This run uses the ASAP7 PDK with modified .lib files. The gates' delay, capacitance and power values were changed, so the results differ from those of the original ASAP7. The other PDK files (.lef, .gds, wire RC) are unchanged.

--- src/rtl/rv32_wb_arbiter.sv ---
// Writeback arbiter for ALU/LSU with a pending-load scoreboard.
// Define RV32_WB_ARB_RR_EN for round-robin arbitration; fixed ALU priority otherwise.
module rv32_wb_arbiter #(
   parameter int unsigned XLEN   = 32,
   parameter int unsigned NR     = 32,
   parameter int unsigned ADDR_W = 5
) (
   input  logic              clk_i,
   input  logic              rst_n,
   input  logic              alu_valid_i,
   input  logic [ADDR_W-1:0] alu_waddr_i,
   input  logic [XLEN-1:0]   alu_wdata_i,
   output logic              alu_ready_o,
   input  logic              lsu_valid_i,
   input  logic [ADDR_W-1:0] lsu_waddr_i,
   input  logic [XLEN-1:0]   lsu_wdata_i,
   output logic              lsu_ready_o,
   input  logic              iss_valid_i,
   input  logic [ADDR_W-1:0] iss_rd_i,
   output logic              iss_ready_o,
   input  logic [ADDR_W-1:0] raddr_a_i,
   input  logic [ADDR_W-1:0] raddr_b_i,
   output logic              stall_o,
   output logic              we_o,
   output logic [ADDR_W-1:0] waddr_o,
   output logic [XLEN-1:0]   wdata_o,
   output logic [NR-1:0]     busy_o
);

   logic              alu_win;
   logic              alu_fire;
   logic              lsu_fire;
   logic              iss_fire;
   logic [NR-1:0]     busy_q;
   logic [NR-1:0]     busy_d;
   logic              we_q;
   logic [ADDR_W-1:0] waddr_q;
   logic [XLEN-1:0]   wdata_q;

`ifdef RV32_WB_ARB_RR_EN
   typedef enum logic {LAST_ALU, LAST_LSU} rr_e;
   rr_e rr_q;
   rr_e rr_d;

   always_comb begin
      rr_d = rr_q;
      if (alu_fire)
         rr_d = LAST_ALU;
      else if (lsu_fire)
         rr_d = LAST_LSU;
   end

   always_ff @(posedge clk_i or negedge rst_n) begin
      if (!rst_n)
         rr_q <= LAST_LSU;
      else
         rr_q <= rr_d;
   end

   assign alu_win = (rr_q == LAST_LSU);
`else
   assign alu_win = 1'b1;
`endif

   // alu_win only matters when both requesters are valid
   assign alu_ready_o = alu_valid_i & (~lsu_valid_i | alu_win);
   assign lsu_ready_o = lsu_valid_i & (~alu_valid_i | ~alu_win);
   assign alu_fire    = alu_ready_o;
   assign lsu_fire    = lsu_ready_o;

   // A load completing to the same register frees the slot for a re-issue this cycle
   assign iss_ready_o = ~busy_q[iss_rd_i] | (lsu_fire & (lsu_waddr_i == iss_rd_i));
   assign iss_fire    = iss_valid_i & iss_ready_o;

   always_comb begin
      busy_d = busy_q;
      if (lsu_fire)
         busy_d[lsu_waddr_i] = 1'b0;
      if (iss_fire && (iss_rd_i != '0))
         busy_d[iss_rd_i] = 1'b1;
      busy_d[0] = 1'b0;
   end

   always_ff @(posedge clk_i or negedge rst_n) begin
      if (!rst_n)
         busy_q <= '0;
      else
         busy_q <= busy_d;
   end

   always_ff @(posedge clk_i or negedge rst_n) begin
      if (!rst_n) begin
         we_q    <= 1'b0;
         waddr_q <= '0;
         wdata_q <= '0;
      end else begin
         we_q <= 1'b0;
         if (alu_fire) begin
            we_q    <= (alu_waddr_i != '0);
            waddr_q <= alu_waddr_i;
            wdata_q <= alu_wdata_i;
         end else if (lsu_fire) begin
            we_q    <= (lsu_waddr_i != '0);
            waddr_q <= lsu_waddr_i;
            wdata_q <= lsu_wdata_i;
         end
      end
   end

   always_comb begin
      stall_o = 1'b0;
      if (busy_q[raddr_a_i] && (raddr_a_i != '0))
         stall_o = 1'b1;
      if (busy_q[raddr_b_i] && (raddr_b_i != '0))
         stall_o = 1'b1;
   end

   assign we_o    = we_q;
   assign waddr_o = waddr_q;
   assign wdata_o = wdata_q;
   assign busy_o  = busy_q;

endmodule

--- config.mk ---
export PLATFORM = asap7
export DESIGN_NAME = rv32_wb_arbiter
export DESIGN_NICKNAME = d
export VERILOG_FILES = /design/src/rtl/rv32_wb_arbiter.sv
export SDC_FILE = /design/constraint.sdc
export NUM_CORES = 1
export LEC_CHECK = 0
export BC_NLDM_LIB_FILES = /design/modified/asap7sc7p5t_AO_RVT_FF_nldm_211120.lib /design/modified/asap7sc7p5t_INVBUF_RVT_FF_nldm_220122.lib /design/modified/asap7sc7p5t_OA_RVT_FF_nldm_211120.lib /design/modified/asap7sc7p5t_SIMPLE_RVT_FF_nldm_211120.lib /design/modified/asap7sc7p5t_SEQ_RVT_FF_nldm_220123.lib
export BUFFER_PORTS_ARGS = -buffer_cell BUFx2_ASAP7_75t_R
export CORE_MARGIN = 1
export CORE_UTILIZATION = 30
export CORNER = BC
export CTS_CLUSTER_SIZE = 25
export DETAILED_ROUTE_END_ITERATION = 8
export HOLD_SLACK_MARGIN = 3.0
export SLEW_MARGIN = 20
export SYNTH_ARGS = -nofsm -noshare
export SYNTH_HDL_FRONTEND = slang
export SYNTH_SLANG_ARGS = --single-unit
--- constraint.sdc ---
# times in ps, capacitances in fF
create_clock -name clk_i -period 280 [get_ports clk_i]
set_clock_uncertainty 20 [all_clocks]
set_input_delay 28 -clock clk_i [delete_from_list [all_inputs] [get_ports clk_i]]
set_output_delay 28 -clock clk_i [all_outputs]
set_load 2 [all_outputs]
--- asap7_excerpts/config.mk ---
# From asap7/config.mk (excerpt)
# The design's config.mk overrides what is set with ?=.
export DONT_USE_CELLS          = *x1p*_ASAP7* *xp*_ASAP7*
export DONT_USE_CELLS          += SDF* ICG*
export PLACE_DENSITY ?= 0.60
export MIN_ROUTING_LAYER       ?= M2
export MIN_CLK_ROUTING_LAYER   ?= M4
export MAX_ROUTING_LAYER       ?= M7
--- asap7_excerpts/tech.lef ---
# From asap7/lef/asap7_tech_1x_201209.lef (excerpt)
LAYER M2
  TYPE ROUTING ;
  DIRECTION HORIZONTAL ;
  WIDTH 0.018 ;
  PITCH 0.045 0.036 ;
END M2
LAYER M3
  TYPE ROUTING ;
  DIRECTION VERTICAL ;
  PITCH 0.036 ;
  WIDTH 0.018 ;
END M3
LAYER M4
  TYPE ROUTING ;
  DIRECTION HORIZONTAL ;
  PITCH 0.048 ;
  WIDTH 0.024 ;
END M4
LAYER M5
  TYPE ROUTING ;
  DIRECTION VERTICAL ;
  PITCH 0.048 ;
  WIDTH 0.024 ;
END M5
LAYER M6
  TYPE ROUTING ;
  DIRECTION HORIZONTAL ;
  PITCH 0.064 ;
  WIDTH 0.032 ;
END M6
LAYER M7
  TYPE ROUTING ;
  DIRECTION VERTICAL ;
  PITCH 0.064 ;
  WIDTH 0.032 ;
  TYPE ROUTING ;
  DIRECTION VERTICAL ;
END M7
# From asap7/lef/asap7sc7p5t_28_R_1x_220121a.lef (excerpt)
SITE asap7sc7p5t
  CLASS CORE ;
  SIZE 0.054 BY 0.270 ;
END asap7sc7p5t
--- asap7_excerpts/setRC.tcl ---
# From asap7/setRC.tcl (excerpt)
# Resistance in kohm and capacitance in fF, per um of wire. Final timing uses extracted values instead.
set_layer_rc -layer M2 -resistance 4.62311E-02 -capacitance 1.84542E-01
set_layer_rc -layer M3 -resistance 3.63251E-02 -capacitance 1.53955E-01
set_layer_rc -layer M4 -resistance 2.03083E-02 -capacitance 1.89434E-01
set_layer_rc -layer M5 -resistance 1.93005E-02 -capacitance 1.71593E-01
set_layer_rc -layer M6 -resistance 1.18619E-02 -capacitance 1.76146E-01
set_layer_rc -layer M7 -resistance 1.25311E-02 -capacitance 1.47030E-01
set_wire_rc -signal -resistance 3.23151E-02 -capacitance 1.73323E-01
set_wire_rc -clock -resistance 5.13971E-02 -capacitance 1.44549E-01
--- asap7_excerpts/modified/cells.lib ---
/* Modified .lib (not the original ASAP7 values) */
/* An excerpt, not the whole library; the values are the modified ones that the flow read. It holds,
   for a selection of cell families, the type with the most instances after synthesis (run 1). Some
   cells of the worst setup path after layout (run 1) are included. Delay tables are given for some
   arcs of that path, cut to the rows and columns near its slews and loads. Of an arc's conditions,
   only those that set its delay on the path are kept. Further tables are examples, with their first
   few index points only. All files have the units and conditions of the first. Everything else is
   left out. */
/* /design/modified/asap7sc7p5t_AO_RVT_FF_nldm_211120.lib (modified) */
library (asap7sc7p5t_AO_RVT_FF_nldm_211120) {
  delay_model : table_lookup;
  capacitive_load_unit (1,ff);
  leakage_power_unit : "1pW";
  time_unit : "1ps";
  voltage_unit : "1V";
  nom_voltage : 0.77;
  lu_table_template (delay_template_7x7_x1) {
    variable_1 : input_net_transition;
    variable_2 : total_output_net_capacitance;
  }
  cell (AO21x1_ASAP7_75t_R) {
    area : 0.08748;
    pin (Y) {
      direction : output;
      function : "(A1 * A2) + (B)";
      max_capacitance : 46.08;
      timing () {
        related_pin : "B";
        timing_sense : positive_unate;
        timing_type : combinational;
        when : "(!A1 * A2)";
        cell_fall (delay_template_7x7_x1) {
          index_1 ("5, 10, 20");
          index_2 ("0.72, 1.44");
          values ( \
            "10.64, 12.1899", \
            "11.4315, 12.9826", \
            "12.9144, 14.4809" \
          );
        }
      }
    }
    pin (A1) {
      direction : input;
      capacitance : 0.558007;
    }
    pin (A2) {
      direction : input;
      capacitance : 0.570756;
    }
    pin (B) {
      direction : input;
      capacitance : 0.571017;
    }
  }
  cell (AO221x1_ASAP7_75t_R) {
    area : 0.1458;
    pin (Y) {
      direction : output;
      function : "(A1 * A2) + (B1 * B2) + (C)";
      max_capacitance : 46.08;
      timing () {
        related_pin : "C";
        timing_sense : positive_unate;
        timing_type : combinational;
        when : "(A1 * !A2 * B1 * !B2)";
        cell_fall (delay_template_7x7_x1) {
          index_1 ("5, 10, 20");
          index_2 ("0.72, 1.44");
          values ( \
            "14.8947, 16.7164", \
            "15.6932, 17.5215", \
            "17.2999, 19.123" \
          );
        }
      }
    }
    pin (A1) {
      direction : input;
      capacitance : 0.471958;
    }
    pin (A2) {
      direction : input;
      capacitance : 0.441191;
    }
    pin (B1) {
      direction : input;
      capacitance : 0.513392;
    }
    pin (B2) {
      direction : input;
      capacitance : 0.483827;
    }
    pin (C) {
      direction : input;
      capacitance : 0.480971;
    }
  }
  cell (AO32x2_ASAP7_75t_R) {
    area : 0.13122;
    leakage_power () {
      value : 82.1625;
    }
    pin (Y) {
      direction : output;
      function : "(A1 * A2 * A3) + (B1 * B2)";
      max_capacitance : 92.16;
    }
    pin (A1) {
      direction : input;
      capacitance : 0.50573;
    }
    pin (A2) {
      direction : input;
      capacitance : 0.42259;
    }
    pin (A3) {
      direction : input;
      capacitance : 0.465494;
    }
    pin (B1) {
      direction : input;
      capacitance : 0.438623;
    }
    pin (B2) {
      direction : input;
      capacitance : 0.399268;
    }
  }
}
/* /design/modified/asap7sc7p5t_INVBUF_RVT_FF_nldm_220122.lib (modified) */
library (asap7sc7p5t_INVBUF_RVT_FF_nldm_211120) {
  lu_table_template (delay_template_7x7_x1) {
    variable_1 : input_net_transition;
    variable_2 : total_output_net_capacitance;
  }
  cell (BUFx2_ASAP7_75t_R) {
    area : 0.0729;
    leakage_power () {
      value : 81.7599;
    }
    pin (Y) {
      direction : output;
      function : "A";
      max_capacitance : 92.16;
      timing () {
        related_pin : "A";
        timing_sense : positive_unate;
        timing_type : combinational;
        cell_rise (delay_template_7x7_x1) {
          index_1 ("40, 80");
          index_2 ("1.44, 2.88");
          values ( \
            "12.4906, 13.9104", \
            "15.3623, 16.8609" \
          );
        }
      }
    }
    pin (A) {
      direction : input;
      capacitance : 0.744384;
    }
  }
  cell (INVx1_ASAP7_75t_R) {
    area : 0.04374;
    leakage_power () {
      value : 30.9854;
    }
    pin (Y) {
      direction : output;
      function : "!A";
      max_capacitance : 46.08;
      timing () {
        related_pin : "A";
        timing_sense : negative_unate;
        timing_type : combinational;
        cell_rise (delay_template_7x7_x1) {
          index_1 ("5, 10");
          index_2 ("0.72, 1.44, 2.88");
          values ( \
            "3.7066, 5.11599, 7.87579", \
            "4.76141, 6.31614, 9.0635" \
          );
        }
      }
    }
    pin (A) {
      direction : input;
      capacitance : 0.868319;
    }
  }
}
/* /design/modified/asap7sc7p5t_OA_RVT_FF_nldm_211120.lib (modified) */
library (asap7sc7p5t_OA_RVT_FF_nldm_211120) {
  lu_table_template (delay_template_7x7_x1) {
    variable_1 : input_net_transition;
    variable_2 : total_output_net_capacitance;
  }
  power_lut_template (power_template_7x7_x1) {
    variable_1 : input_transition_time;
    variable_2 : total_output_net_capacitance;
  }
  cell (OA211x2_ASAP7_75t_R) {
    area : 0.11664;
    pin (Y) {
      direction : output;
      function : "(A1 * B * C) + (A2 * B * C)";
      max_capacitance : 92.16;
      timing () {
        related_pin : "B";
        timing_sense : positive_unate;
        timing_type : combinational;
        when : "(A1 * A2 * C)";
        cell_fall (delay_template_7x7_x1) {
          index_1 ("10, 20");
          index_2 ("1.44, 2.88");
          values ( \
            "21.1805, 23.4235", \
            "23.6201, 25.8663" \
          );
        }
      }
    }
    pin (A1) {
      direction : input;
      capacitance : 0.589871;
    }
    pin (A2) {
      direction : input;
      capacitance : 0.621757;
    }
    pin (B) {
      direction : input;
      capacitance : 0.476349;
    }
    pin (C) {
      direction : input;
      capacitance : 0.487514;
    }
  }
  cell (OA21x2_ASAP7_75t_R) {
    area : 0.10206;
    leakage_power () {
      value : 108.922;
    }
    pin (Y) {
      direction : output;
      function : "(A1 * B) + (A2 * B)";
      max_capacitance : 92.16;
      internal_power () {
        related_pin : "B";
        when : "(!A1 * A2)";
        rise_power (power_template_7x7_x1) {
          index_1 ("5, 10, 20");
          index_2 ("1.44, 2.88, 5.76");
          values ( \
            "0.168036, 0.175812, 0.184478", \
            "0.16347, 0.17073, 0.179856", \
            "0.159789, 0.164985, 0.168185" \
          );
        }
      }
    }
    pin (A1) {
      direction : input;
      capacitance : 0.674009;
    }
    pin (A2) {
      direction : input;
      capacitance : 0.706854;
    }
    pin (B) {
      direction : input;
      capacitance : 0.69359;
    }
  }
  cell (OAI22x1_ASAP7_75t_R) {
    area : 0.1458;
    pin (Y) {
      direction : output;
      function : "(!A1 * !A2) + (!B1 * !B2)";
      max_capacitance : 46.08;
      timing () {
        related_pin : "B2";
        timing_sense : negative_unate;
        timing_type : combinational;
        when : "(A1 * A2 * !B1)";
        cell_rise (delay_template_7x7_x1) {
          index_1 ("5, 10");
          index_2 ("11.52, 23.04");
          values ( \
            "28.6177, 51.4419", \
            "29.8022, 52.6244" \
          );
        }
      }
    }
    pin (A1) {
      direction : input;
      capacitance : 1.30543;
    }
    pin (A2) {
      direction : input;
      capacitance : 1.45536;
    }
    pin (B1) {
      direction : input;
      capacitance : 1.20379;
    }
    pin (B2) {
      direction : input;
      capacitance : 1.36169;
    }
  }
}
/* /design/modified/asap7sc7p5t_SIMPLE_RVT_FF_nldm_211120.lib (modified) */
library (asap7sc7p5t_SIMPLE_RVT_FF_nldm_250407) {
  lu_table_template (delay_template_7x7) {
    variable_1 : input_net_transition;
    variable_2 : total_output_net_capacitance;
  }
  power_lut_template (power_template_7x7) {
    variable_1 : input_transition_time;
    variable_2 : total_output_net_capacitance;
  }
  cell (AND2x2_ASAP7_75t_R) {
    area : 0.08748;
    cell_leakage_power : 134.343;
    leakage_power () {
      value : 134.343;
    }
    pin (Y) {
      direction : output;
      function : "(A * B)";
      max_capacitance : 92.16;
      timing () {
        related_pin : "A";
        timing_sense : positive_unate;
        timing_type : combinational;
        cell_rise (delay_template_7x7) {
          index_1 ("5, 10");
          index_2 ("1.44, 2.88, 5.76");
          values ( \
            "8.06289, 9.4435, 11.8251", \
            "8.60107, 9.98036, 12.3588" \
          );
        }
      }
    }
    pin (A) {
      direction : input;
      capacitance : 0.627735;
    }
    pin (B) {
      direction : input;
      capacitance : 0.640482;
    }
  }
  cell (NAND2x1_ASAP7_75t_R) {
    area : 0.08748;
    cell_leakage_power : 60.6089;
    leakage_power () {
      value : 60.6089;
    }
    pin (Y) {
      direction : output;
      function : "(!A) + (!B)";
      max_capacitance : 46.08;
      timing () {
        related_pin : "A";
        timing_sense : negative_unate;
        timing_type : combinational;
        cell_fall (delay_template_7x7) {
          index_1 ("10, 20, 40, 80");
          index_2 ("0.72, 1.44");
          values ( \
            "5.61298, 7.0451", \
            "6.56295, 8.21493", \
            "7.69202, 9.79652", \
            "8.55958, 11.409" \
          );
        }
      }
      internal_power () {
        related_pin : "B";
        rise_power (power_template_7x7) {
          index_1 ("5, 10, 20");
          index_2 ("0.72, 1.44, 2.88");
          values ( \
            "0.204604, 0.223698, 0.241169", \
            "0.186611, 0.203177, 0.222446", \
            "0.18025, 0.19016, 0.203456" \
          );
        }
      }
    }
    pin (A) {
      direction : input;
      capacitance : 1.39188;
    }
    pin (B) {
      direction : input;
      capacitance : 1.39391;
    }
  }
  cell (NOR2x1_ASAP7_75t_R) {
    area : 0.08748;
    cell_leakage_power : 66.9744;
    leakage_power () {
      value : 66.9744;
    }
    pin (Y) {
      direction : output;
      function : "(!A * !B)";
      max_capacitance : 46.08;
      timing () {
        related_pin : "A";
        timing_sense : negative_unate;
        timing_type : combinational;
        cell_rise (delay_template_7x7) {
          index_1 ("5, 10, 20");
          index_2 ("0.72, 1.44, 2.88");
          values ( \
            "5.35426, 6.84497, 9.76061", \
            "6.316, 7.85429, 10.7845", \
            "7.55503, 9.38909, 12.645" \
          );
        }
      }
    }
    pin (A) {
      direction : input;
      capacitance : 1.10033;
    }
    pin (B) {
      direction : input;
      capacitance : 1.11523;
    }
  }
  cell (OR3x1_ASAP7_75t_R) {
    area : 0.08748;
    cell_leakage_power : 102.657;
    leakage_power () {
      value : 102.657;
    }
    pin (Y) {
      direction : output;
      function : "(A) + (B) + (C)";
      max_capacitance : 46.08;
      timing () {
        related_pin : "A";
        timing_sense : positive_unate;
        timing_type : combinational;
        cell_rise (delay_template_7x7) {
          index_1 ("5, 10");
          index_2 ("0.72, 1.44");
          values ( \
            "6.19103, 7.48098", \
            "7.06316, 8.35475" \
          );
        }
      }
    }
    pin (A) {
      direction : input;
      capacitance : 0.647158;
    }
    pin (B) {
      direction : input;
      capacitance : 0.607055;
    }
    pin (C) {
      direction : input;
      capacitance : 0.639805;
    }
  }
  cell (TIEHIx1_ASAP7_75t_R) {
    area : 0.04374;
    cell_leakage_power : 0.934034;
    leakage_power () {
      value : 0.934034;
    }
    pin (H) {
      direction : output;
      function : "1";
    }
  }
  cell (XOR2x2_ASAP7_75t_R) {
    area : 0.16038;
    cell_leakage_power : 214.499;
    leakage_power () {
      value : 214.499;
    }
    pin (Y) {
      direction : output;
      function : "(A * !B) + (!A * B)";
      max_capacitance : 92.16;
      timing () {
        related_pin : "A";
        timing_sense : non_unate;
        timing_type : combinational;
        cell_rise (delay_template_7x7) {
          index_1 ("5, 10");
          index_2 ("1.44, 2.88, 5.76");
          values ( \
            "18.3073, 20.3562, 23.8441", \
            "19.4702, 21.5224, 25.0095" \
          );
        }
      }
    }
    pin (A) {
      direction : input;
      capacitance : 0.965951;
    }
    pin (B) {
      direction : input;
      capacitance : 1.04929;
    }
  }
}
/* /design/modified/asap7sc7p5t_SEQ_RVT_FF_nldm_220123.lib (modified) */
library (asap7sc7p5t_SEQ_RVT_FF_nldm_220123) {
  lu_table_template (delay_template_7x7) {
    variable_1 : input_net_transition;
    variable_2 : total_output_net_capacitance;
  }
  power_lut_template (passive_power_template_7x1) {
    variable_1 : input_transition_time;
  }
  cell (DFFASRHQNx1_ASAP7_75t_R) {
    area : 0.37908;
    leakage_power () {
      value : 194.484;
    }
    pin (QN) {
      direction : output;
      function : "IQN";
      max_capacitance : 46.08;
      timing () {
        related_pin : "CLK";
        timing_sense : non_unate;
        timing_type : rising_edge;
        cell_rise (delay_template_7x7) {
          index_1 ("10, 20, 40");
          index_2 ("2.88, 5.76, 11.52");
          values ( \
            "34.44, 41.4068, 53.2868", \
            "36.3896, 43.3585, 55.234", \
            "39.218, 46.1863, 58.0571" \
          );
        }
      }
    }
    pin (CLK) {
      direction : input;
      capacitance : 0.437742;
      internal_power () {
        when : "(!D * !RESETN * !SETN * !QN)";
        rise_power (passive_power_template_7x1) {
          index_1 ("5, 10");
          values ( \
            "0.357915, 0.352736" \
          );
        }
      }
    }
    pin (D) {
      direction : input;
      capacitance : 0.542383;
    }
    pin (RESETN) {
      direction : input;
      capacitance : 0.698531;
    }
    pin (SETN) {
      direction : input;
      capacitance : 1.01308;
    }
    ff (IQN,IQNN) {
      clear : "!SETN";
      clocked_on : "CLK";
      next_state : "!D";
      preset : "!RESETN";
    }
  }
}
The following results are with the modified .lib, not the original.
Cells and area after synthesis (run 1), for the excerpt's cell types
- cells by type (cell ; number ; total area (um^2)):
    INVx1 ; 92 ; 4.024
    DFFASRHQNx1 ; 69 ; 26.157
    NAND2x1 ; 59 ; 5.161
    OA21x2 ; 48 ; 4.899
    OR3x1 ; 47 ; 4.112
    NOR2x1 ; 45 ; 3.937
    AND2x2 ; 36 ; 3.149
    BUFx2 ; 35 ; 2.552
    OA211x2 ; 32 ; 3.732
    AO32x2 ; 29 ; 3.805
    AO21x1 ; 23 ; 2.012
    AO221x1 ; 4 ; 0.583
    XOR2x2 ; 2 ; 0.321
    OAI22x1 ; 1 ; 0.146
    TIEHIx1 ; 1 ; 0.044
    types not in the excerpt (11) ; 61 ; 6.051
    all cells ; 584 ; 70.684

Worst setup path after layout (run 1), arc by arc
With extracted wires. A load is pins plus wire; the timer also models wire resistance, so a delay can differ from the table's value at that load.
- kind: register to output
- clock arrival at the launching flip-flop: 28.2 ps
- arc by arc (cell ; arc ; transitions ; input wire delay (ps) ; input transition (ps) ; load (fF) ; cell delay (ps)):
    DFFASRHQNx1 ; CLK->QN ; rise->rise ; 0.0 ; 10.0 ; 6.23 ; 42.0
    NAND2x1 ; A->Y ; rise->fall ; 0.6 ; 34.4 ; 0.51 ; 6.8
    OA211x2 ; B->Y ; fall->fall ; 0.0 ; 12.2 ; 0.73 ; 20.6
    OA21x2 ; A1->Y ; fall->fall ; 0.1 ; 7.3 ; 0.63 ; 12.5
    AO21x1 ; B->Y ; fall->fall ; 0.0 ; 4.7 ; 0.84 ; 10.8
    AO221x1 ; C->Y ; fall->fall ; 0.1 ; 5.5 ; 1.43 ; 16.7
    OAI22x1 ; B2->Y ; fall->rise ; 0.1 ; 8.9 ; 11.63 ; 28.7
    BUFx2 ; A->Y ; rise->rise ; 2.4 ; 61.8 ; 2.26 ; 14.8
- data arrival time: 184.7 ps
- data required time: 232.0 ps
- path slack: 47.3 ps

The following results are with the modified .lib, not the original.
==> impl_metrics.ini, run 1 <==
[cells_and_area]
layout.cells.most_common_list = BUFx2, INVx1, DFFASRHQNx1, TIEHIx1, NAND2x1
final_common_cell = BUFx2
nets = 1000
fillers = 1209
regArea_um2 = 26.2
synthToLayoutAreaGrowth_pct = 36.4
drive_above_1_share_pct = 49.6
multi_input_area_um2 = 37.1
antenna-diode-count = 0

[worst_setup_path]
critical_path.max_fanout = 17
cp.arrival_ps = 185
r2r_start = busy_o[31]$_DFF_PN0_
required_ps = 232
critPathSlowestCell = DFFASRHQNx1
path_cells = NAND2x1 -> OA211x2 -> OA21x2 -> AO21x1 -> AO221x1 -> OAI22x1 -> BUFx2
critPathLaunchType = flip-flop
r2r_end = busy_o[9]$_DFF_PN0_
crit_path_max_incr_delay_ps = 42
worst_setup_path_end_kind = output port
rrSetupSlack_ps = 72
r2r_cells = 8
crit_type = reg2out

[clock_tree]
htreeDepth = 3
cts_setup_buffers = 0
cts_sinks = 69
clock_path_buffers = 2
cts_tree = done
cts-root-buf = BUFx4
cts_buffers = 9
clk_pin_slew_ps = 12
clk_latency_ps = 28

[power_and_ir_drop]
combinationalPowerShare_pct = 38.6
internal-power_uw = 767
switching_share_pct = 38.4
power.switching_uw = 479
p_leak_nw = 53.5
powerDensity_nw_per_um2 = 12900
p_clk_share_pct = 21.5
p_seq_share_pct = 39.9
ir_worst_vdd_mv = 3.07

[global_routing]
track_usage_pct = 8.47
grt.overflow.total = 0
grt_pass1_vias = 6183
grt_pass1_wl_um = 3230
grt_max_degree = 70

[timing]
slew_violations = 0
worst_slew_pin_slew_ps = 167
hold_viol = 4
finalSetupTns_ps = 0
timing.fmax_ghz = 4.30
post-route-period-util_pct = 83.1
setup_slack_ps = 47.3
whs_ps = -0.578
rsz0062_at_grt = no
setup_violations = 0
fin_crit_ps = 233
slew_headroom_pct = 47.8

[logic_synthesis]
yosysTopAreaCellShare_pct = 37.0
synthDistinctLibCells = 26
postSynthCellCount = 584
synthTopCellsByArea = DFFASRHQNx1, NAND2x1, OA21x2, OR3x1, INVx1
yosysTopAreaCell = DFFASRHQNx1
synth-seq-cells = 69
ys_seq_area_share_pct = 37.0
syn_area_um2 = 70.7
syn_area_per_cell_um2 = 0.121
yosys_warnings = 1

[drt]
wirelength_um = 2120
dr_wl_m4_um = 334
drt-m2-wl_um = 774
dr.pass1.iters = 4
detail-route-antenna-nets = 0
wire_per_inst_um = 2.08
drtIter0Drc = 114
wl_m3_um = 966
vias = 6730
drc = 0
vias_per_cell = 6.58

[run_status]
failed_checks = negative hold slack
status = complete, but fails checks

[place]
hpwl_um = 1570
dp_slack_ps = 56.1
port_buffers = 166
routabilityCongestion = 0.559

[die]
die_h_um = 17.3
std_cell_rows = 56
initial_core_util_pct = 30.6
core_um2 = 231
ioPinCount = 168
die_area_um2 = 301
fp.dieW_um = 17.3

[flow_run]
drv_cap = 0

[worst_hold_path]
hold_path_class = in2async
## critical path, delay by kind of cell (launching register included)
kind | cells | cell delay [ps]
AND/OR/NAND/NOR | 1 | 7
AO/OA/AOI/OAI | 5 | 89
flip-flops | 1 | 42
buffers and inverters | 1 | 15
## cell usage after synthesis
cell and number:
BUFx2 35, NAND2x1 59, OAI22x1 1, BUFx6f 2, OR3x1 47, NOR2x1 45
BUFx3 2, OR5x1 3, OR2x2 6, AND3x1 32, OR4x1 8, XOR2x2 2
AND2x2 36, AO21x1 23, OA21x2 48, OA211x2 32, AO32x1 3, AO221x1 4
AO222x2 1, BUFx12f 1, AO22x1 2, DFFASRHQNx1 69, TIEHIx1 1, TIELOx1 1
INVx1 92, AO32x2 29
## sequential cells by signal, summed over array words and instances, names as in the netlist
name	cells
wdata_o	32
busy_o	31
waddr_o	5
we_o	1
## what timing repair did
item | CTS | global route
endpoints found under the hold margin | 39 | 6
hold buffers | 111 | 2
gates resized for setup | 0 | 0
## kinds of logic (layout without fill, tap and decap cells)
logic type / count (synthesis) / count (layout) / synth area share (%)
buf+inv: 132 / 391 / 10.3
other cells: 2 / 70 / 0.124
compound gates: 143 / 143 / 22.6
simple gates: 236 / 236 / 29.5
flops: 69 / 69 / 37.0
xor+xnor: 2 / 2 / 0.454
## power by group through the flow
| stage | clock network [mW] | registers (mW) | logic (mW) |
|---|---|---|---|
| global route | 0.282 | 0.501 | 0.509 |
| finish | 0.268 | 0.497 | 0.481 |
| floorplan | 0 | 0.494 | 0.314 |
| global placement | 0 | 0.503 | 0.446 |
| detailed placement | 0 | 0.503 | 0.447 |
| CTS | 0.271 | 0.497 | 0.483 |
## how the worst max path moves through the flow
stage / start / endpoint / slack (ps)
after global placement: iss_rd_i[1] / busy_o[9]$_DFF_PN0_ / 57
after CTS: busy_o[31]$_DFF_PN0_ / iss_ready_o / 47
after detailed placement: iss_rd_i[1] / busy_o[9]$_DFF_PN0_ / 56
after global routing: busy_o[31]$_DFF_PN0_ / iss_ready_o / 38
after floorplan: raddr_b_i[0] / stall_o / 101
final: busy_o[31]$_DFF_PN0_ / iss_ready_o / 47
## through the flow
step	cells	instance area, um2	power, mW	utilization [%]	hold slack, ps
2_1_floorplan	652	73.7	0.808	-	-4.17
3_3_place_gp	894	86.1	0.949	37.3	16.1
3_5_place_dp	894	86.1	0.950	37.3	16.2
4_1_cts	1021	96.3	1.25	41.7	3.09
5_1_grt	1023	96.4	1.29	41.7	3.36
6_report	1023	96.4	1.25	41.7	-0.578
## layout make-up
type	instances	area share, %
multi-input cells	381	38.5
flip-flops and latches	69	27.1
repair buffers	283	21.5
inverters	92	4.17
well taps	112	3.39
tie cells	70	3.18
clock buffers	14	2.04
clock inverters	2	0.121
## layer usage
layer | track usage (%) | part of all wire [%] | vias up
M7 | 0 | 0 | -
M6 | 0 | 0 | 0
M5 | 1.68 | 2.2 | 0
M4 | 4.97 | 16 | 60
M3 | 16.2 | 46 | 519
M2 | 18.8 | 36 | 3599
M1 | - | - | 2552
No activity file was read; power rests on OpenSTA's default activity.
==> inputs of run 2 (changes only) <==
Settings changed: ABC_AREA from default to 1.
Clock period 280 ps to 205 ps, I/O delays scaled along.
The following results are with the modified .lib, not the original.
==> impl_metrics.ini, run 2 <==
[run_status]
status = finished, final reports clean

[flow_run]
drv_cap = 0

[timing]
slew_violations = 0
slew_headroom_pct = 56.3
fin_crit_ps = 186
post-route-period-util_pct = 90.6
finalSetupTns_ps = 0
rsz0062_at_grt = no
worst_slew_pin_slew_ps = 140
setup_slack_ps = 19.2
timing.fmax_ghz = 5.38
hold_viol = 0
setup_violations = 0
whs_ps = 2.04

[drt]
drc = 0
wirelength_um = 2380
detail-route-antenna-nets = 0
drtIter0Drc = 108
dr.pass1.iters = 4
vias = 7439
vias_per_cell = 6.53
wire_per_inst_um = 2.09

[cells_and_area]
largest_register_ffs = 32
nets = 1112
fillers = 1222
final_util_pct = 44.4
layout.cells.most_common_list = BUFx2, INVx1, AO21x1, DFFASRHQNx1, TIEHIx1
synthToLayoutAreaGrowth_pct = 47.0
drive_above_1_share_pct = 49.9
final_common_cell = BUFx2
layout.cells.non_filler = 1139
antenna-diode-count = 0

[worst_setup_path]
required_ps = 165
rrSetupSlack_ps = 36
crit_type = reg2out
critical_path.max_fanout = 3
cp.arrival_ps = 145
worst_setup_path_end_kind = output port
critPathLaunchType = flip-flop

[logic_synthesis]
ys_seq_area_share_pct = 35.2
syn_area_um2 = 74.4
yosysTopAreaCellShare_pct = 35.2
yosysMostFrequentCell = INVx1
yosysTopAreaCell = DFFASRHQNx1
yosys-top-cells-count = INVx1, AO21x1, DFFASRHQNx1
synthDistinctLibCells = 35
synthTopCellsByArea = DFFASRHQNx1, AO21x1, AO31x2, AOI21x1, AO22x1
ys.flop_type = DFFASRHQNx1
postSynthCellCount = 565
synthArstFlopShare_pct = 100
syn_area_per_cell_um2 = 0.132
synth-seq-cells = 69
yosys_warnings = 1

[clock_tree]
ctsResizeCount = 0
cts_buffers = 9
cts_sinks = 69
clock_path_buffers = 2
clk_pin_slew_ps = 11
cts_tree = done
cts_setup_buffers = 0
clk_latency_ps = 29
cts_hold_buf = 184
htreeDepth = 3
cts-root-buf = BUFx4

[power_and_ir_drop]
power.switching_uw = 651
ir_worst_vdd_mv = 4.08
p_leak_nw = 54.0
p_clk_share_pct = 19.8
switching_share_pct = 39.5
internal-power_uw = 996
powerDensity_nw_per_um2 = 15100
p_seq_share_pct = 40.0
combinationalPowerShare_pct = 40.2

[worst_hold_path]
hold_path_class = in2async

[die]
core_um2 = 246
fp.dieW_um = 17.7
ioPinCount = 168
std_cell_rows = 58
die_area_um2 = 315
initial_core_util_pct = 30.2
die_h_um = 17.7

[global_routing]
grt_pass1_wl_um = 3520
track_usage_pct = 8.61
grt_max_degree = 70
grt_pass1_vias = 6595
grt.overflow.total = 0

[place]
dp_slack_ps = 31.4
place_inst = 893
hpwl_um = 1590
port_buffers = 166
routabilityCongestion = 0.579
run 2: worst paths after layout:
check,endpoint,start,cells after the start
min in group clk_i,busy_o[29]$_DFF_PN0_,iss_valid_i,5
setup / recovery,iss_ready_o,busy_o[4]$_DFF_PN0_,9
setup reg to reg,busy_o[13]$_DFF_PN0_,busy_o[29]$_DFF_PN0_,10
hold reg to reg,busy_o[15]$_DFF_PN0_,busy_o[15]$_DFF_PN0_,2
hold / removal,wdata_o[2]$_DFFE_PN0P_,rst_n,3
max in group asynchronous,busy_o[22]$_DFF_PN0_,rst_n,3
run 2: per-layer routing:
| metal | routed length [um] | vias up | global-route usage, % |
|---|---|---|---|
| M4 | 354 | 42 | 4.12 |
| M5 | 29 | 0 | 1.19 |
| M6 | 0 | 0 | 0 |
| M2 | 919 | 4016 | 21.0 |
| M3 | 1080 | 625 | 15.9 |
| M7 | 0 | - | 0 |
| M1 | - | 2756 | - |
run 2: layout make-up:
class | count | area (um2) | area share (%)
Multi-Input combinational cell | 359 | 40.3 | 36.8
Clock inverter | 3 | 0.190 | 0.173
Tie cell | 70 | 3.06 | 2.80
Inverter | 103 | 4.67 | 4.27
Timing Repair Buffer | 406 | 30.0 | 27.4
Tap cell | 116 | 3.38 | 3.09
Sequential cell | 69 | 26.2 | 23.9
Clock buffer | 13 | 1.62 | 1.48
run 2: kinds of logic (layout without fill, tap and decap cells):
group / count (synthesis) / after routing / share of synthesized area [%]
flip-flops: 69 / 69 / 35.2
XOR/XNOR: 5 / 5 / 1.10
AND/OR/NAND/NOR: 133 / 133 / 16.0
buffers and inverters: 135 / 525 / 10.6
AO/OA/AOI/OAI: 221 / 221 / 37.1
other: 2 / 70 / 0.118
run 2: critical path, stage by stage, from the launching register on:
cell,delay [ps]
DFFASRHQNx1,38
INVx1,13
AND3x1,11
NOR2x1,6
AOI21x1,7
NOR2x1,6
AND2x2,8
AOI21x1,10
INVx1,6
BUFx2,9
run 2: metrics by stage:
step                      instance area, um2  power, mW
after floorplan                         77.4       1.04
after detailed placement                90.8       1.22
after global routing                     109       1.71
final                                    109       1.65
after global placement                  90.8       1.21
after CTS                                106       1.62
run 2: power by group through the flow:
stage	clock network (mW)	logic [mW]	registers, mW
after global routing	0.345	0.697	0.664
after detailed placement	0	0.552	0.666
final	0.327	0.662	0.659
after floorplan	0	0.394	0.646
after global placement	0	0.549	0.665
after CTS	0.329	0.633	0.657
